File: src/rtl/conv_pass_scheduler.sv
// Layer pass sequencer: walks output tiles x input channels, drives the window-fill
// controller for each pass, then hands off to the systolic array for compute and drain.
module conv_pass_scheduler #(
    parameter int array_size    = 9,
    parameter int dim_data_size = 16,
    parameter int addr_width    = 14
) (
    input  logic                     clk_i,
    input  logic                     rst_n_i,
    input  logic                     start_i,
    input  logic [addr_width-1:0]    base_address_i,
    input  logic [addr_width-1:0]    channel_stride_i,
    input  logic [dim_data_size-1:0] num_channels_i,
    input  logic [dim_data_size-1:0] weight_size_i,
    input  logic [dim_data_size-1:0] image_height_i,
    input  logic [dim_data_size-1:0] image_width_i,
    input  logic                     fill_completed_i,
    input  logic                     compute_done_i,
    input  logic                     drain_done_i,
    output logic [addr_width-1:0]    fill_initial_address_o,
    output logic [dim_data_size-1:0] fill_offset_o,
    output logic [array_size-1:0]    fill_lane_mask_o,
    output logic                     fill_enable_o,
    output logic                     compute_start_o,
    output logic                     clear_acc_o,
    output logic                     drain_start_o,
    output logic                     busy_o,
    output logic                     done_o,
    output logic                     error_o
);
    // state     | meaning
    // S_IDLE    | waiting for start
    // S_SETUP   | derive output dims and tile count, validate config
    // S_FILL    | fill controller loading windows for (tile, channel)
    // S_COMPUTE | array running the pass
    // S_NEXT    | advance channel or go drain
    // S_DRAIN   | accumulators being written out, then next tile
    // S_DONE    | one-cycle layer-complete flag
    // S_ERR     | bad config, one cycle then idle
    typedef enum logic [2:0] {
        S_IDLE, S_SETUP, S_FILL, S_COMPUTE, S_NEXT, S_DRAIN, S_DONE, S_ERR
    } state_t;

    localparam int TW = 2 * dim_data_size;
    localparam logic [dim_data_size-1:0] DIM_ONE  = dim_data_size'(1);
    localparam logic [TW-1:0]            POS_STEP = TW'(array_size);

    state_t                   state_q, state_d;
    logic [TW-1:0]            total_q, total_d;
    logic [TW-1:0]            pos_q, pos_d, pos_inc;
    logic [dim_data_size-1:0] chan_q, chan_d;
    logic [addr_width-1:0]    addr_q, addr_d;
    logic                     cstart_q, cstart_d;
    logic                     clr_q, clr_d;
    logic                     dstart_q, dstart_d;
    logic                     err_q, err_d;
    logic [addr_width-1:0]    fill_addr_q;
    logic [dim_data_size-1:0] fill_off_q;
    logic [array_size-1:0]    fill_mask_q, mask_next;
    logic [dim_data_size-1:0] out_h, out_w;
    logic [TW-1:0]            remaining;
    logic                     cfg_bad, load_fill;

    assign out_h   = image_height_i - weight_size_i + DIM_ONE;
    assign out_w   = image_width_i - weight_size_i + DIM_ONE;
    assign cfg_bad = (weight_size_i == '0) || (weight_size_i > image_height_i) ||
                     (weight_size_i > image_width_i) || (num_channels_i == '0);
    assign pos_inc = pos_q + POS_STEP;

    always_comb begin
        state_d  = state_q;
        total_d  = total_q;
        pos_d    = pos_q;
        chan_d   = chan_q;
        addr_d   = addr_q;
        cstart_d = 1'b0;
        clr_d    = 1'b0;
        dstart_d = 1'b0;
        err_d    = err_q;
        unique case (state_q)
            S_IDLE: begin
                if (start_i) begin
                    state_d = S_SETUP;
                    err_d   = 1'b0;
                end
            end
            S_SETUP: begin
                total_d = TW'(out_h) * TW'(out_w);
                pos_d   = '0;
                chan_d  = '0;
                addr_d  = base_address_i;
                if (cfg_bad) begin
                    state_d = S_ERR;
                    err_d   = 1'b1;
                end else begin
                    state_d = S_FILL;
                end
            end
            S_FILL: begin
                if (fill_completed_i) begin
                    state_d  = S_COMPUTE;
                    cstart_d = 1'b1;
                    clr_d    = (chan_q == '0);
                end
            end
            S_COMPUTE: begin
                // a done coinciding with our own start pulse belongs to no pass
                if (compute_done_i && !cstart_q) state_d = S_NEXT;
            end
            S_NEXT: begin
                if ((chan_q + DIM_ONE) < num_channels_i) begin
                    chan_d  = chan_q + DIM_ONE;
                    addr_d  = addr_q + channel_stride_i;
                    state_d = S_FILL;
                end else begin
                    state_d  = S_DRAIN;
                    dstart_d = 1'b1;
                end
            end
            S_DRAIN: begin
                if (drain_done_i) begin
                    pos_d   = pos_inc;
                    chan_d  = '0;
                    addr_d  = base_address_i;
                    state_d = (pos_inc < total_q) ? S_FILL : S_DONE;
                end
            end
            S_DONE:  state_d = S_IDLE;
            S_ERR:   state_d = S_IDLE;
            default: state_d = S_IDLE;
        endcase
    end

    // Lane i is live while the tile still has more than i windows left.
    always_comb begin
        remaining = total_d - pos_d;
        mask_next = '0;
        for (int i = 0; i < array_size; i++) begin
            mask_next[i] = (remaining > TW'(i));
        end
    end

    assign load_fill = (state_d == S_FILL) && (state_q != S_FILL);

    always_ff @(posedge clk_i or negedge rst_n_i) begin
        if (!rst_n_i) begin
            state_q     <= S_IDLE;
            total_q     <= '0;
            pos_q       <= '0;
            chan_q      <= '0;
            addr_q      <= '0;
            cstart_q    <= 1'b0;
            clr_q       <= 1'b0;
            dstart_q    <= 1'b0;
            err_q       <= 1'b0;
            fill_addr_q <= '0;
            fill_off_q  <= '0;
            fill_mask_q <= '0;
        end else begin
            state_q  <= state_d;
            total_q  <= total_d;
            pos_q    <= pos_d;
            chan_q   <= chan_d;
            addr_q   <= addr_d;
            cstart_q <= cstart_d;
            clr_q    <= clr_d;
            dstart_q <= dstart_d;
            err_q    <= err_d;
            if (load_fill) begin
                fill_addr_q <= addr_d;
                fill_off_q  <= pos_d[dim_data_size-1:0];
                fill_mask_q <= mask_next;
            end
        end
    end

    assign fill_initial_address_o = fill_addr_q;
    assign fill_offset_o          = fill_off_q;
    assign fill_lane_mask_o       = fill_mask_q;
    assign fill_enable_o          = (state_q == S_FILL);
    assign compute_start_o        = cstart_q;
    assign clear_acc_o            = clr_q;
    assign drain_start_o          = dstart_q;
    assign busy_o                 = (state_q != S_IDLE);
    assign done_o                 = (state_q == S_DONE);
    assign error_o                = err_q;
endmodule

File: config.mk
export PLATFORM = ihp-sg13g2
export DESIGN_NAME = conv_pass_scheduler
export DESIGN_NICKNAME = d
export VERILOG_FILES = /design/src/rtl/conv_pass_scheduler.sv
export SDC_FILE = /design/constraint.sdc
export NUM_CORES = 1
export LEC_CHECK = 0
export BUFFER_PORTS_ARGS = -buffer_cell sg13g2_buf_2
export CAP_MARGIN = 5
export CORE_MARGIN = 24
export CORE_UTILIZATION = 55
export DETAILED_ROUTE_END_ITERATION = 10
export PLACE_DENSITY_LB_ADDON = 0.25
export SYNTH_ARGS = -nofsm -noshare
export SYNTH_HDL_FRONTEND = slang
export SYNTH_SLANG_ARGS = --single-unit
File: constraint.sdc
create_clock -name clk_i -period 14.96 [get_ports clk_i]
set_input_delay 0.748 -clock clk_i [delete_from_list [all_inputs] [get_ports clk_i]]
set_output_delay 0.748 -clock clk_i [all_outputs]
set_load 0.03 [all_outputs]
File: ihp-sg13g2_excerpts/config.mk
# Some lines of ihp-sg13g2/config.mk
# The design's config.mk overrides what is set with ?=.
export DONT_USE_CELLS += \
sg13g2_lgcp_1 \
sg13g2_sighold \
sg13g2_slgcp_1 \
sg13g2_dfrbp_2
export IO_PLACER_V ?= Metal2
export IO_PLACER_H ?= Metal3
export CORE_MARGIN ?= 17.5
export PLACE_DENSITY ?= 0.65
export MIN_ROUTING_LAYER    ?= Metal2
export MAX_ROUTING_LAYER    ?= Metal5
File: ihp-sg13g2_excerpts/tech.lef
# Some lines of ihp-sg13g2/lef/sg13g2_tech.lef
LAYER Metal2
  TYPE ROUTING ;
  DIRECTION VERTICAL ;
  PITCH 0.48 ;
  WIDTH 0.20 ;
END Metal2
LAYER Metal3
  TYPE ROUTING ;
  DIRECTION HORIZONTAL ;
  PITCH 0.42 ;
  WIDTH 0.20 ;
END Metal3
LAYER Metal4
  TYPE ROUTING ;
  DIRECTION VERTICAL ;
  PITCH 0.48 ;
  WIDTH 0.20 ;
END Metal4
LAYER Metal5
  TYPE ROUTING ;
  DIRECTION HORIZONTAL ;
  PITCH 0.42 ;
  WIDTH 0.20 ;
END Metal5
# Some lines of ihp-sg13g2/lef/sg13g2_stdcell.lef
SITE CoreSite
  CLASS CORE ;
  SIZE 0.48 BY 3.78 ;
END CoreSite
File: ihp-sg13g2_excerpts/setRC.tcl
# Some lines of ihp-sg13g2/setRC.tcl
# kohm/um and pF/um, for estimates until the routed wires are extracted.
set_layer_rc -layer Metal2 -resistance 2.53519E-03 -capacitance 1.69121E-04
set_layer_rc -layer Metal3 -resistance 1.54329E-03 -capacitance 1.82832E-04
set_layer_rc -layer Metal4 -resistance 6.31424E-04 -capacitance 1.66454E-04
set_layer_rc -layer Metal5 -resistance 6.84051E-04 -capacitance 8.57431E-05
set_wire_rc -signal -resistance 2.07259E-03 -capacitance 1.73072E-04
set_wire_rc -clock -resistance 2.48603E-03 -capacitance 1.44812E-04
File: ihp-sg13g2_excerpts/cells.lib
/* An excerpt, not the whole library; the values are those that the flow read. It holds, for a
   selection of cell families, the type with the most total area after synthesis of run 1. Some
   cells of the worst setup path after layout of run 1 are included. Delay tables are given for some
   arcs of that path. Where several tables fit an arc's edges, the slowest sets its delay; tables
   that set no delay on this path are left out. Further tables are examples, with their first few
   index points only. Other cells, attributes and tables are omitted. */
/* ihp-sg13g2/lib/sg13g2_stdcell_typ_1p20V_25C.lib */
library (sg13g2_stdcell_typ_1p20V_25C) {
  delay_model : table_lookup;
  capacitive_load_unit (1,pf);
  leakage_power_unit : "1pW";
  time_unit : "1ns";
  voltage_unit : "1V";
  nom_temperature : 25;
  nom_voltage : 1.2;
  operating_conditions (sg13g2_stdcell_typ_1p20V_25C) {
    process : 1;
    temperature : 25;
    voltage : 1.2;
  }
  lu_table_template (TIMING_DELAY_7x7ds1) {
    variable_1 : input_net_transition;
    variable_2 : total_output_net_capacitance;
  }
  power_lut_template (passive_POWER_7x1ds1) {
    variable_1 : input_transition_time;
  }
  cell (sg13g2_a22oi_1) {
    area : 10.8486;
    pin (Y) {
      direction : "output";
      function : "!((A1*A2)+(B1*B2))";
      max_capacitance : 0.3;
      timing () {
        related_pin : "B2";
        timing_sense : negative_unate;
        timing_type : combinational;
        when : "(A1 * !A2)";
        cell_fall (TIMING_DELAY_7x7ds1) {
          index_1 ("0.0186, 0.0966, 0.174, 0.3294, 0.6408, 1.263, 2.5074");
          index_2 ("0.001, 0.0234, 0.039, 0.0648, 0.108, 0.18, 0.3");
          values ( \
            "0.0346027, 0.128508, 0.192537, 0.297978, 0.474808, 0.768829, 1.25867", \
            "0.0598503, 0.170419, 0.23514, 0.340913, 0.517417, 0.811947, 1.30177", \
            "0.0741788, 0.206527, 0.275347, 0.382694, 0.559502, 0.853616, 1.34394", \
            "0.0935818, 0.263053, 0.343488, 0.461037, 0.642365, 0.936887, 1.42612", \
            "0.1207, 0.346919, 0.449692, 0.590871, 0.795374, 1.10384, 1.59528", \
            "0.156251, 0.466003, 0.601299, 0.786018, 1.0386, 1.39681, 1.92503", \
            "0.202641, 0.623543, 0.812434, 1.06019, 1.39482, 1.84742, 2.47895" \
          );
        }
      }
    }
    pin (A1) {
      direction : "input";
      capacitance : 0.00310361;
    }
    pin (A2) {
      direction : "input";
      capacitance : 0.00309569;
    }
    pin (B1) {
      direction : "input";
      capacitance : 0.00303787;
    }
    pin (B2) {
      direction : "input";
      capacitance : 0.00301539;
    }
  }
  cell (sg13g2_buf_2) {
    area : 9.072;
    pin (X) {
      direction : "output";
      function : "A";
      max_capacitance : 0.6;
      timing () {
        related_pin : "A";
        timing_sense : positive_unate;
        timing_type : combinational;
        cell_rise (TIMING_DELAY_7x7ds1) {
          index_1 ("0.0186, 0.0966, 0.174, 0.3294, 0.6408, 1.263, 2.5074");
          index_2 ("0.001, 0.0468, 0.078, 0.1296, 0.216, 0.36, 0.6");
          values ( \
            "0.0560683, 0.126202, 0.169967, 0.241918, 0.362315, 0.562233, 0.895548", \
            "0.0935084, 0.164723, 0.20844, 0.280341, 0.400506, 0.601202, 0.934418", \
            "0.117733, 0.190429, 0.234213, 0.306203, 0.42641, 0.626761, 0.960431", \
            "0.152792, 0.229717, 0.272788, 0.344359, 0.46425, 0.664215, 0.997503", \
            "0.200937, 0.287749, 0.330368, 0.401223, 0.520785, 0.719891, 1.05289", \
            "0.26609, 0.368462, 0.411913, 0.48229, 0.601108, 0.800279, 1.13212", \
            "0.354724, 0.48041, 0.528316, 0.600564, 0.719995, 0.917843, 1.24889" \
          );
        }
      }
    }
    pin (A) {
      direction : "input";
      capacitance : 0.00261926;
    }
  }
  cell (sg13g2_dfrbpq_1) {
    area : 48.9888;
    cell_leakage_power : 510.516;
    pin (Q) {
      direction : "output";
      function : "IQ";
      max_capacitance : 0.3;
    }
    pin (CLK) {
      direction : "input";
      capacitance : 0.00276968;
      internal_power () {
        rise_power (passive_POWER_7x1ds1) {
          index_1 ("0.0186, 0.0966, 0.174");
          values ( \
            "0.0110468, 0.0106605, 0.0106869" \
          );
        }
      }
    }
    pin (D) {
      direction : "input";
      capacitance : 0.00141962;
    }
    pin (RESET_B) {
      direction : "input";
      capacitance : 0.00508666;
    }
    ff (IQ,IQN) {
      clear : "RESET_B'";
      clocked_on : "CLK";
      next_state : "D";
    }
  }
  cell (sg13g2_nand2_1) {
    area : 7.2576;
    cell_leakage_power : 81.2456;
    pin (Y) {
      direction : "output";
      function : "!(A*B)";
      max_capacitance : 0.3;
    }
    pin (A) {
      direction : "input";
      capacitance : 0.00288593;
    }
    pin (B) {
      direction : "input";
      capacitance : 0.00297812;
    }
  }
  cell (sg13g2_nor2_2) {
    area : 10.8864;
    pin (Y) {
      direction : "output";
      function : "!(A+B)";
      max_capacitance : 0.3;
      timing () {
        related_pin : "A";
        timing_sense : negative_unate;
        timing_type : combinational;
        cell_fall (TIMING_DELAY_7x7ds1) {
          index_1 ("0.0186, 0.0966, 0.174, 0.3294, 0.6408, 1.263, 2.5074");
          index_2 ("0.001, 0.0234, 0.039, 0.0648, 0.108, 0.18, 0.3");
          values ( \
            "0.0236448, 0.0508169, 0.0683908, 0.097183, 0.145152, 0.224997, 0.357875", \
            "0.0488899, 0.091966, 0.11369, 0.145627, 0.195128, 0.275196, 0.407952", \
            "0.0630889, 0.119788, 0.147083, 0.184969, 0.24015, 0.323685, 0.457255", \
            "0.0821447, 0.160538, 0.196736, 0.246165, 0.313683, 0.409898, 0.552432", \
            "0.107761, 0.21851, 0.269656, 0.336558, 0.427792, 0.549322, 0.718819", \
            "0.140389, 0.295625, 0.369342, 0.466302, 0.592059, 0.759088, 0.979223", \
            "0.180284, 0.392225, 0.497334, 0.637543, 0.821696, 1.05597, 1.36156" \
          );
        }
      }
    }
    pin (A) {
      direction : "input";
      capacitance : 0.00580332;
    }
    pin (B) {
      direction : "input";
      capacitance : 0.00560432;
    }
  }
  cell (sg13g2_o21ai_1) {
    area : 9.072;
    cell_leakage_power : 126.64;
    pin (Y) {
      direction : "output";
      function : "!((A1+A2)*B1)";
      max_capacitance : 0.3;
    }
    pin (A1) {
      direction : "input";
      capacitance : 0.00337155;
    }
    pin (A2) {
      direction : "input";
      capacitance : 0.0033406;
    }
    pin (B1) {
      direction : "input";
      capacitance : 0.00320963;
    }
  }
  cell (sg13g2_xnor2_1) {
    area : 14.5152;
    cell_leakage_power : 194.767;
    pin (Y) {
      direction : "output";
      function : "!(A^B)";
      max_capacitance : 0.3;
    }
    pin (A) {
      direction : "input";
      capacitance : 0.00562179;
    }
    pin (B) {
      direction : "input";
      capacitance : 0.00508831;
    }
  }
}
## Use of the excerpt's cells after synthesis of run 1

Cells by type:

| cell type | number | area of all instances (um^2) |
|---|---|---|
| dfrbpq_1 | 140 | 6858.4 |
| xnor2_1 | 401 | 5820.6 |
| o21ai_1 | 493 | 4472.5 |
| nand2_1 | 462 | 3353.0 |
| buf_2 | 171 | 1551.3 |
| a22oi_1 | 135 | 1464.6 |
| nor2_2 | 4 | 43.5 |
| other types (34) | 3188 | 32323.5 |
| total | 4994 | 55887.5 |

## Cell delays on the worst setup path of the routed design of run 1

Extracted parasitics: loads include the wires, and delays are computed at the effective capacitance, not at the whole load.

| start of the path | value |
|---|---|
| kind | input to register |
| arrival at the input port | 0.7480 ns |

Arc by arc:

| cell type | pins | edges | wire delay to the input (ns) | input slew (ns) | fanout | load capacitance (pF) | cell delay (ns) |
|---|---|---|---|---|---|---|---|
| buf_2 | A to X | rise to rise | 0.0001 | 0.0002 | 6 | 0.0229 | 0.0805 |
| buf_1 | A to X | rise to rise | 0.0004 | 0.0558 | 6 | 0.0265 | 0.1401 |
| nor2b_1 | B_N to Y | rise to rise | 0.0003 | 0.1142 | 3 | 0.0186 | 0.2138 |
| a21oi_1 | A2 to Y | rise to fall | 0.0004 | 0.1691 | 2 | 0.0089 | 0.1308 |
| a22oi_1 | B2 to Y | fall to rise | 0.0001 | 0.0944 | 8 | 0.0518 | 0.3790 |
| buf_1 | A to X | rise to rise | 0.0011 | 0.4532 | 8 | 0.0423 | 0.2732 |
| a21o_1 | A1 to X | rise to rise | 0.0006 | 0.1789 | 5 | 0.0281 | 0.2282 |
| xnor2_1 | A to Y | rise to rise | 0.0002 | 0.1235 | 6 | 0.0430 | 0.3411 |
| buf_1 | A to X | rise to rise | 0.0009 | 0.3746 | 8 | 0.0574 | 0.3025 |
| nor2_2 | A to Y | rise to fall | 0.0010 | 0.2391 | 4 | 0.0147 | 0.1113 |
| a21oi_1 | A1 to Y | fall to rise | 0.0001 | 0.0735 | 5 | 0.0234 | 0.2010 |
| nor3_2 | B to Y | rise to fall | 0.0004 | 0.2190 | 2 | 0.0107 | 0.0958 |
| [17 not listed] | -- | -- | -- | -- | -- | -- | -- |
| o21ai_1 | A2 to Y | rise to fall | 0.0000 | 0.0689 | 3 | 0.0125 | 0.1064 |
| a221oi_1 | B1 to Y | fall to rise | 0.0001 | 0.0984 | 2 | 0.0092 | 0.1970 |
| o21ai_1 | A2 to Y | rise to fall | 0.0001 | 0.1836 | 1 | 0.0044 | 0.0950 |
| a221oi_1 | B1 to Y | fall to rise | 0.0000 | 0.0680 | 1 | 0.0069 | 0.1658 |
| o21ai_1 | A2 to Y | rise to fall | 0.0001 | 0.1701 | 4 | 0.0233 | 0.1954 |
| a21oi_1 | A1 to Y | fall to rise | 0.0003 | 0.1533 | 1 | 0.0047 | 0.1075 |
| a22oi_1 | A1 to Y | rise to fall | 0.0000 | 0.0702 | 1 | 0.0036 | 0.0773 |
| or3_1 | B to X | fall to fall | 0.0000 | 0.0674 | 1 | 0.0064 | 0.1639 |
| nor4_2 | B to Y | fall to rise | 0.0001 | 0.0433 | 2 | 0.0174 | 0.2126 |
| buf_1 | A to X | rise to rise | 0.0006 | 0.2013 | 8 | 0.0303 | 0.1954 |
| and4_1 | B to X | rise to rise | 0.0004 | 0.1301 | 1 | 0.0038 | 0.1779 |
| a22oi_1 | B2 to Y | rise to fall | 0.0000 | 0.0450 | 1 | 0.0022 | 0.0484 |

| at the end point | value |
|---|---|
| arrival | 8.6235 ns |
| data required time | 15.1258 ns |
| slack | 6.5022 ns |

==> qor.txt, run 1 <==
share of the synthesized area in the top cell type: 0.123
share of cells above drive strength 1: 0.0575
routability congestion estimate: 0.526
DRT antenna net count: 0
Hold Fails Final Rpt: 0
WL/cell: 26.6 um
Hold Path Sink: fill_offset_o[7]
Worst path most repeated cell: a221oi_1
Slew HR: 0.749
Mapped Cells: 4994
flop2flop setup slack: 8.45 ns
die area: 135000 um^2
hold depth: 2
Hold Slack: 0.279 ns
WL final: 124000 um
io pins: 144
I/O Buffers: 143
via count: 32507
Syn Std Cell Area: 55900 um^2
first-pass GRT wire length: 195000 um
max_cap viols: 0
Area after DPL: 51600 um^2
#FFs+latches synth: 140
DRT Pass-1 Iters: 5
Slew @ Worst Pin: 0.630 ns
CP Capture Type: register
Post-CTS Hold Fix Bufs: 0
DR iter-0 viols: 2243
antenna diode count: 0
Worst R2R Path Depth: 36
RR Endpoint: fill_lane_mask_o[1]
most frequent cell after synthesis: o21ai_1
H-tree levels: 5
Die Width: 367 um
maximum fanout along the worst path: 8
Die Span Y: 367 um
DP HPWL: 103000 um
Clock Latency Late Sink: 0.29 ns
sequential element share of the synthesized area: 0.123
post-CTS sizing: 0
Cells after DPL: 4620
Tap Count: 0
Rows: 83
drc violations: 0
post-CTS setup buffers: 0
TritonCTS buffer count: 49
fin crit share: 0.565
Overflow after GRT: 0
core area: 100000 um^2
Metal4 routed WL: 8370 um
critical path type: input port to register
CTS tree: done
status: complete, but fails checks
Final nets: 4769
gr usage total: 0.118
leading area contributor after synthesis: dfrbpq_1
CP max stage delay: 0.38 ns
Req. time, crit path: 15.13 ns
synth cell count leaders: 493 x o21ai_1, 462 x nand2_1, 428 x nor2_1
Routed Metal3 length: 56300 um
failing checks: max-fanout violations
Fillers: 6123
Area contributors post-synth: dfrbpq_1 12%, xnor2_1 10%, o21ai_1 8.0%
clk_skew: 0.0103 ns
Clock Root Buffer: buf_16
RSZ-0062 raised after global routing: no
Syn Area/Cell: 11.2 um^2
CTS sink cnt: 140
Final Setup Violations: 0
Initial Util: 0.559
Crit-path slowest cell: a22oi_1
f_max: 118 MHz
Clock Pin Slew Worst Setup and Hold Paths: 0.02 ns
hold_sp: fill_offset_o[7]
Top FF cell, synth: dfrbpq_1
maximum clock path buffer count: 3
total negative slack: 0 ns
vias in the first global route: 30545
Max Slew Vio Count: 0
post-synth cell types: 41
Worst setup SP type: input port
number of max-fanout violations in the final report: 1
Syn Nets: 5092
Finished Layout Cells: 4681
reg2reg start: pos_q[0]
Worst EP arrival: 8.62 ns
Final Cell Area: 53900 um^2
area grow syn2layout: -3.62%
initial antenna violation count: 0
largest net degree at the start of global routing: 17
Hold Path Class: register to register
warnings from Yosys: 1
minimum clock period: 8.46 ns
Metal2 wire length: 59400 um
drt via density: 6.94
==> flip-flops by register name, indices dropped and copies added, names as in the netlist <==
name / count
compute_start_o: 1
pos_q: 32
clear_acc_o: 1
drain_start_o: 1
total_q: 32
fill_initial_address_o: 14
addr_q: 14
fill_offset_o: 16
error_o: 1
chan_q: 16
state_q: 3
fill_lane_mask_o: 9
==> area by class of cell <==
cell class | count | area (um^2) | share of cell area
Clock buffer | 49 | 2220 | 0.0413
Inverter | 171 | 934 | 0.0173
Clock inverter | 12 | 65.3 | 0.00121
Sequential cell | 140 | 6860 | 0.127
Timing Repair Buffer | 358 | 2860 | 0.0530
Multi-Input combinational cell | 3951 | 40900 | 0.760
==> per-layer routing <==
layer	up-vias	part of all wire	track usage
Metal4	29	0.067	0.00919
Metal1	16370	-	-
Metal2	15009	0.48	0.281
Metal3	1099	0.45	0.190
Metal5	-	0.0031	0.000662
==> critical path, delay by kind of cell <==
kind / cells / cell delay, ns
XOR/XNOR: 4 / 1.11
buffers and inverters: 5 / 0.99
AND/OR/NAND/NOR: 11 / 2.07
AO/OA/AOI/OAI: 21 / 3.70
==> layout by cell type (no fill, tap or decap), types with 126 or more instances in the layout <==
| cell type | netlist | final |
|---|---|---|
| a21o_1 | 147 | 147 |
| a21oi_1 | 344 | 344 |
| a221oi_1 | 151 | 151 |
| a22oi_1 | 135 | 135 |
| and2_1 | 145 | 145 |
| buf_1 | 406 | 215 |
| buf_2 | 171 | 143 |
| dfrbpq_1 | 140 | 140 |
| inv_1 | 169 | 181 |
| nand2_1 | 462 | 462 |
| nand2b_1 | 151 | 151 |
| nand3_1 | 188 | 188 |
| nor2_1 | 428 | 428 |
| nor3_1 | 126 | 126 |
| o21ai_1 | 493 | 493 |
| xnor2_1 | 401 | 401 |
| xor2_1 | 129 | 129 |
==> kinds of logic after synthesis <==
group / share of synthesized area
AOI/OAI and AO/OA: 0.242
xor gates and xnor gates: 0.138
buffers and inverters: 0.145
DFF: 0.123
muxes: 0.0250
and+or+nand+nor: 0.328
==> per-stage QoR <==
stage | setup WS (ns) | utilization
after floorplan | 8.51 | -
after global placement | 6.58 | 0.516
after detailed placement | 6.38 | 0.516
after CTS | 6.71 | 0.539
after global routing | 5.83 | 0.539
final | 6.50 | 0.539
==> worst max path at each step <==
stage | startpoint | endpoint | slack [ns] | cells past startpoint
floorplan | weight_size_i[1] | fill_lane_mask_o[1] | 8.51 | 50
global placement | weight_size_i[1] | fill_lane_mask_o[1] | 6.58 | 42
detailed placement | weight_size_i[1] | fill_lane_mask_o[1] | 6.38 | 42
CTS | weight_size_i[1] | fill_lane_mask_o[1] | 6.71 | 42
global route | weight_size_i[1] | fill_lane_mask_o[2] | 5.83 | 41
finish | weight_size_i[1] | fill_lane_mask_o[1] | 6.50 | 41
Power of run 1 is left out: the tool's default activity adds up to more than one toggle a clock period on the data nets, which glitch-free logic cannot reach.
==> run 2, diff against run 1 <==
--- a/config.mk
+++ b/config.mk
@@ -5,6 +5,7 @@
 export SDC_FILE = /design/constraint.sdc
 export NUM_CORES = 1
 export LEC_CHECK = 0
+export ABC_AREA = 1
 export BUFFER_PORTS_ARGS = -buffer_cell sg13g2_buf_2
 export CAP_MARGIN = 5
 export CORE_MARGIN = 24
==> constraint.sdc (replaced) <==
create_clock -name clk_i -period 7.3 [get_ports clk_i]
set_input_delay 0.365 -clock clk_i [delete_from_list [all_inputs] [get_ports clk_i]]
set_output_delay 0.365 -clock clk_i [all_outputs]
set_load 0.03 [all_outputs]
==> qor.txt, run 2 <==
H-tree levels: 5
CP Capture Type: register
DRT antenna net count: 0
largest net degree at the start of global routing: 17
io pins: 144
multiplexer share of the synthesized area: 0.00690
WL final: 78100 um
fin crit share: 0.859
clk_skew: 0.00710 ns
status: complete, but fails checks
maximum fanout along the worst path: 8
Clock Pin Slew Worst Setup and Hold Paths: 0.02 ns
leading area contributor after synthesis: dfrbpq_1
post-synthesis compound-gate area fraction: 0.109
Fillers: 4308
Hold Fails Final Rpt: 0
Top FF cell, synth: dfrbpq_1
most frequent cell after synthesis: nand2_1
CP delay by family, top: simple AND/OR/NAND/NOR gates
Metal4 routed WL: 3910 um
RSZ-0062 raised after global routing: no
synth cell count leaders: 740 x nand2_1, 568 x inv_1, 435 x nor2_1
WL/cell: 19.6 um
Metal2 wire length: 39000 um
post-synth cell types: 37
Worst EP arrival: 6.52 ns
Clock Latency Late Sink: 0.37 ns
Syn Nets: 3897
total negative slack: 0 ns
Worst path most repeated cell: nand2_1
worst slack, placed: 0.685 ns
Tap Count: 0
Die Width: 316 um
die area: 99700 um^2
Top Metal Used: Metal5
multi-input logic area: 27800 um^2
gr usage total: 0.101
CTS sink cnt: 140
sequential element share of the synthesized area: 0.174
most frequent cells in the layout: 740 x nand2_1, 580 x inv_1, 435 x nor2_1
area share of xor/xnor cells in the synthesized design: 0.148
Final Setup Violations: 0
Mapped Cells: 3799
Clock Root Buffer: buf_8
maximum clock path buffer count: 3
Max Slew Vio Count: 0
drt via density: 5.68
core area: 70700 um^2
Worst setup SP type: input port
CP max stage delay: 0.44 ns
post-CTS sizing: 0
Hold Path Class: input port to asynchronous set/reset pin
routability congestion estimate: 0.549
initial antenna violation count: 0
post-CTS setup buffers: 0
DP HPWL: 67600 um
Regs by FF count: pos_q (32), total_q (32)
#FFs+latches synth: 140
minimum clock period: 6.27 ns
antenna diode count: 0
CTS tree: done
DR iter-0 viols: 1011
Area contributors post-synth: dfrbpq_1 17%, nand2_1 14%, nand3_1 8.9%
area grow syn2layout: 5.47%
Slew @ Worst Pin: 0.722 ns
first-pass GRT wire length: 125000 um
failing checks: max-fanout violations
share of the synthesized area in the top cell type: 0.174
commonest non-fill, non-tap cell in the layout: nand2_1
Final nets: 4069
Post-CTS Hold Fix Bufs: 0
Initial Util: 0.557
simple-gate share of the synthesized area: 0.441
Overflow after GRT: 0
max_cap viols: 0
warnings from Yosys: 1
Setup WS post-layout: 1.03 ns
critical path type: input port to register
CP Buf/Inv Count: 4
largest family of logic cells by synthesized area: simple AND/OR/NAND/NOR gates
Routed Metal3 length: 35100 um
number of max-fanout violations in the final report: 1
DRT Pass-1 Iters: 5
Slew HR: 0.712
TritonCTS buffer count: 49
via count: 22622
f_max: 159 MHz
Syn Area/Cell: 10.4 um^2
Crit-path slowest cell: nor2b_1
drc violations: 0
Die Span Y: 316 um
Syn Std Cell Area: 39400 um^2
Area after DPL: 40000 um^2
I/O Buffers: 143
Final Cell Area: 41600 um^2
Req. time, crit path: 7.54 ns
Rows: 70
vias in the first global route: 22061
Reg area: 6860 um^2
share of cells above drive strength 1: 0.111
[run 2: changes by cell type in the layout (fill, tap and decap cells not counted), sizes merged, moves of 71 or more]
| cell | delta |
|---|---|
| and3 | -74 |
| xnor2 | -165 |
| or2 | -71 |
| a21oi | -176 |
| buf | -120 |
| inv | +430 |
| nand3 | +198 |
| a21o | -122 |
| o21ai | -351 |
| and2 | -106 |
| a221oi | -149 |
| nand2 | +438 |
| nor3 | -112 |
[run 2: through the flow]
stage	std cells	hold slack, ns	util
final	3981	0.192	0.588
after global routing	3981	0.160	0.588
after CTS	3981	0.172	0.588
after detailed placement	3920	0.287	0.565
after global placement	3920	0.285	0.565
after floorplan	3799	0.296	-
[run 2: layer usage]
metal,GRT usage,up-vias
Metal1,-,12309
Metal2,0.241,9801
Metal4,0.00429,4
Metal5,0,-
Metal3,0.166,508
[run 2: worst register-to-register path, delay by kind of cell (launching register included)]
family / cells / stage delay (ns)
buffers and inverters: 7 / 0.81
and+or+nand+nor: 37 / 3.62
DFF: 1 / 0.22
AOI/OAI and AO/OA: 10 / 0.89
[run 2: cell type report]
type	instances	share of cell area
multi-input cells	2941	0.668
flip-flops and latches	140	0.165
inverters	601	0.0817
repair buffers	238	0.0478
clock buffers	49	0.0362
clock inverters	12	0.00157
[run 2: worst paths after layout]
path	depth (start not counted)	slack (ns)	end	start
min	1	0.19	fill_initial_address_o[6]	rst_n_i
max reg2reg	54	1.65	fill_lane_mask_o[5]	state_q[0]
min in group clk_i	3	0.21	clear_acc_o	fill_completed_i
min reg2reg	2	0.30	fill_lane_mask_o[8]	fill_lane_mask_o[8]
max	66	1.03	fill_lane_mask_o[5]	weight_size_i[2]
max in group asynchronous	6	5.97	pos_q[11]	rst_n_i
[run 2: cells by family (layout without fill, tap and decap cells)]
group | count (synthesis) | in the layout
flip-flops | 140 | 140
XOR/XNOR | 401 | 401
multiplexers | 15 | 15
buffers and inverters | 718 | 900
AND/OR/NAND/NOR | 2090 | 2090
AO/OA/AOI/OAI | 435 | 435
Power of run 2 is left out for the same reason.
==> run 3, diff against run 2 <==
--- a/config.mk
+++ b/config.mk
@@ -6,12 +6,14 @@
 export NUM_CORES = 1
 export LEC_CHECK = 0
 export ABC_AREA = 1
-export BUFFER_PORTS_ARGS = -buffer_cell sg13g2_buf_2
 export CAP_MARGIN = 5
 export CORE_MARGIN = 24
 export CORE_UTILIZATION = 55
+export CTS_BUF_LIST = sg13g2_buf_4
 export DETAILED_ROUTE_END_ITERATION = 10
+export DONT_BUFFER_PORTS = 1
 export PLACE_DENSITY_LB_ADDON = 0.25
+export SLEW_MARGIN = 0
 export SYNTH_ARGS = -nofsm -noshare
 export SYNTH_HDL_FRONTEND = slang
 export SYNTH_SLANG_ARGS = --single-unit
==> qor.txt, run 3 (synthesis gave the netlist of run 2 again) <==
Tap Count: 0
commonest non-fill, non-tap cell in the layout: nand2_1
via count: 21879
Req. time, crit path: 7.56 ns
fin crit share: 0.845
TritonCTS buffer count: 49
critical path type: input port to register
DR iter-0 viols: 970
Worst path most repeated cell: nand2_1
share of cells above drive strength 1: 0.0785
Clock Latency Late Sink: 0.39 ns
Die Span Y: 316 um
largest net degree at the start of global routing: 141
Worst EP arrival: 6.43 ns
reg2reg start: state_q[0]
maximum clock path buffer count: 3
WL/cell: 19.9 um
WL final: 76100 um
Die Width: 316 um
total negative slack: 0 ns
Metal2 wire length: 37800 um
Crit-path slowest cell: nor2b_1
DP HPWL: 65400 um
worst slack, placed: 0.782 ns
Top Metal Used: Metal4
number of max-fanout violations in the final report: 1
DRT Pass-1 Iters: 5
CP endpoint: fill_lane_mask_o[5]
f_max: 162 MHz
most frequent cells in the layout: 740 x nand2_1, 580 x inv_1, 435 x nor2_1
minimum clock period: 6.17 ns
max_cap viols: 0
Area after DPL: 38600 um^2
clk_skew: 0.0158 ns
Slew @ Worst Pin: 0.657 ns
Final nets: 3908
maximum fanout along the worst path: 8
die area: 99700 um^2
Regs by FF count: pos_q (32), total_q (32)
Overflow after GRT: 0
Final Cell Area: 39400 um^2
Initial Util: 0.557
I/O Buffers: 0
core area: 70700 um^2
Hold Fails Final Rpt: 0
post-CTS setup buffers: 0
drt via density: 5.73
Rows: 70
Metal4 routed WL: 3600 um
CP max stage delay: 0.41 ns
Final Setup Violations: 0
Hold Path Class: input port to asynchronous set/reset pin
io pins: 144
DRT antenna net count: 0
Clock Root Buffer: buf_4
RSZ-0062 raised after global routing: no
CTS tree: done
Routed Metal3 length: 34800 um
Worst R2R Path Depth: 52
flop2flop setup slack: 1.74 ns
first-pass GRT wire length: 122000 um
Slew HR: 0.738
initial antenna violation count: 0
H-tree levels: 5
Max Slew Vio Count: 0
post-CTS sizing: 0
Setup WS post-layout: 1.13 ns
status: complete, but fails checks
Post-CTS Hold Fix Bufs: 0
worst setup path start: image_height_i[3]
Worst setup SP type: input port
drc violations: 0
gr usage total: 0.0987
RR Endpoint: fill_lane_mask_o[5]
Fillers: 4510
CTS sink cnt: 140
routability congestion estimate: 0.548
antenna diode count: 0
Clock Pin Slew Worst Setup and Hold Paths: 0.03 ns
area grow syn2layout: -0.166%
failing checks: max-fanout violations
vias in the first global route: 21419
CP Capture Type: register
==> run 3: worst min path at each step <==
stage / startpoint / to / slack [ns] / cells after the start
2_1_floorplan: total_q[28] / total_q[28] / 0.30 / 2
3_3_place_gp: chan_q[1] / chan_q[1] / 0.31 / 2
3_5_place_dp: chan_q[1] / chan_q[1] / 0.31 / 2
4_1_cts: fill_completed_i / compute_start_o / 0.09 / 2
5_1_grt: fill_completed_i / clear_acc_o / 0.08 / 2
6_report: rst_n_i / fill_initial_address_o[6] / 0.1 / 0
==> run 3: area by class of cell <==
cell class / count / area [um^2] / share of cell area
Sequential cell: 140 / 6860 / 0.174
Clock inverter: 12 / 65.3 / 0.00166
Inverter: 601 / 3400 / 0.0863
Timing Repair Buffer: 77 / 559 / 0.0142
Clock buffer: 49 / 711 / 0.0181
Multi-Input combinational cell: 2941 / 27800 / 0.705
==> run 3: critical path: cells and delay by family <==
kind / cells / cell delay [ns]
XOR/XNOR: 4 / 0.58
AND/OR/NAND/NOR: 54 / 4.78
buffers and inverters: 4 / 0.52
AO/OA/AOI/OAI: 2 / 0.18
==> run 3: routing by layer <==
layer   track usage  vias to the layer above
Metal1            -                    11966
Metal2        0.231                     9438
Metal3        0.166                      475
Metal4      0.00424                        0
Metal5            0                        -
==> run 3: stage by stage <==
| stage | util | instances | hold slack, ns |
|---|---|---|---|
| final | 0.556 | 3820 | 0.0986 |
| after global placement | 0.545 | 3759 | 0.310 |
| after global routing | 0.556 | 3820 | 0.0756 |
| after detailed placement | 0.545 | 3759 | 0.314 |
| after CTS | 0.556 | 3820 | 0.0944 |
| after floorplan | - | 3799 | 0.296 |
Power of run 3 is left out for the same reason.
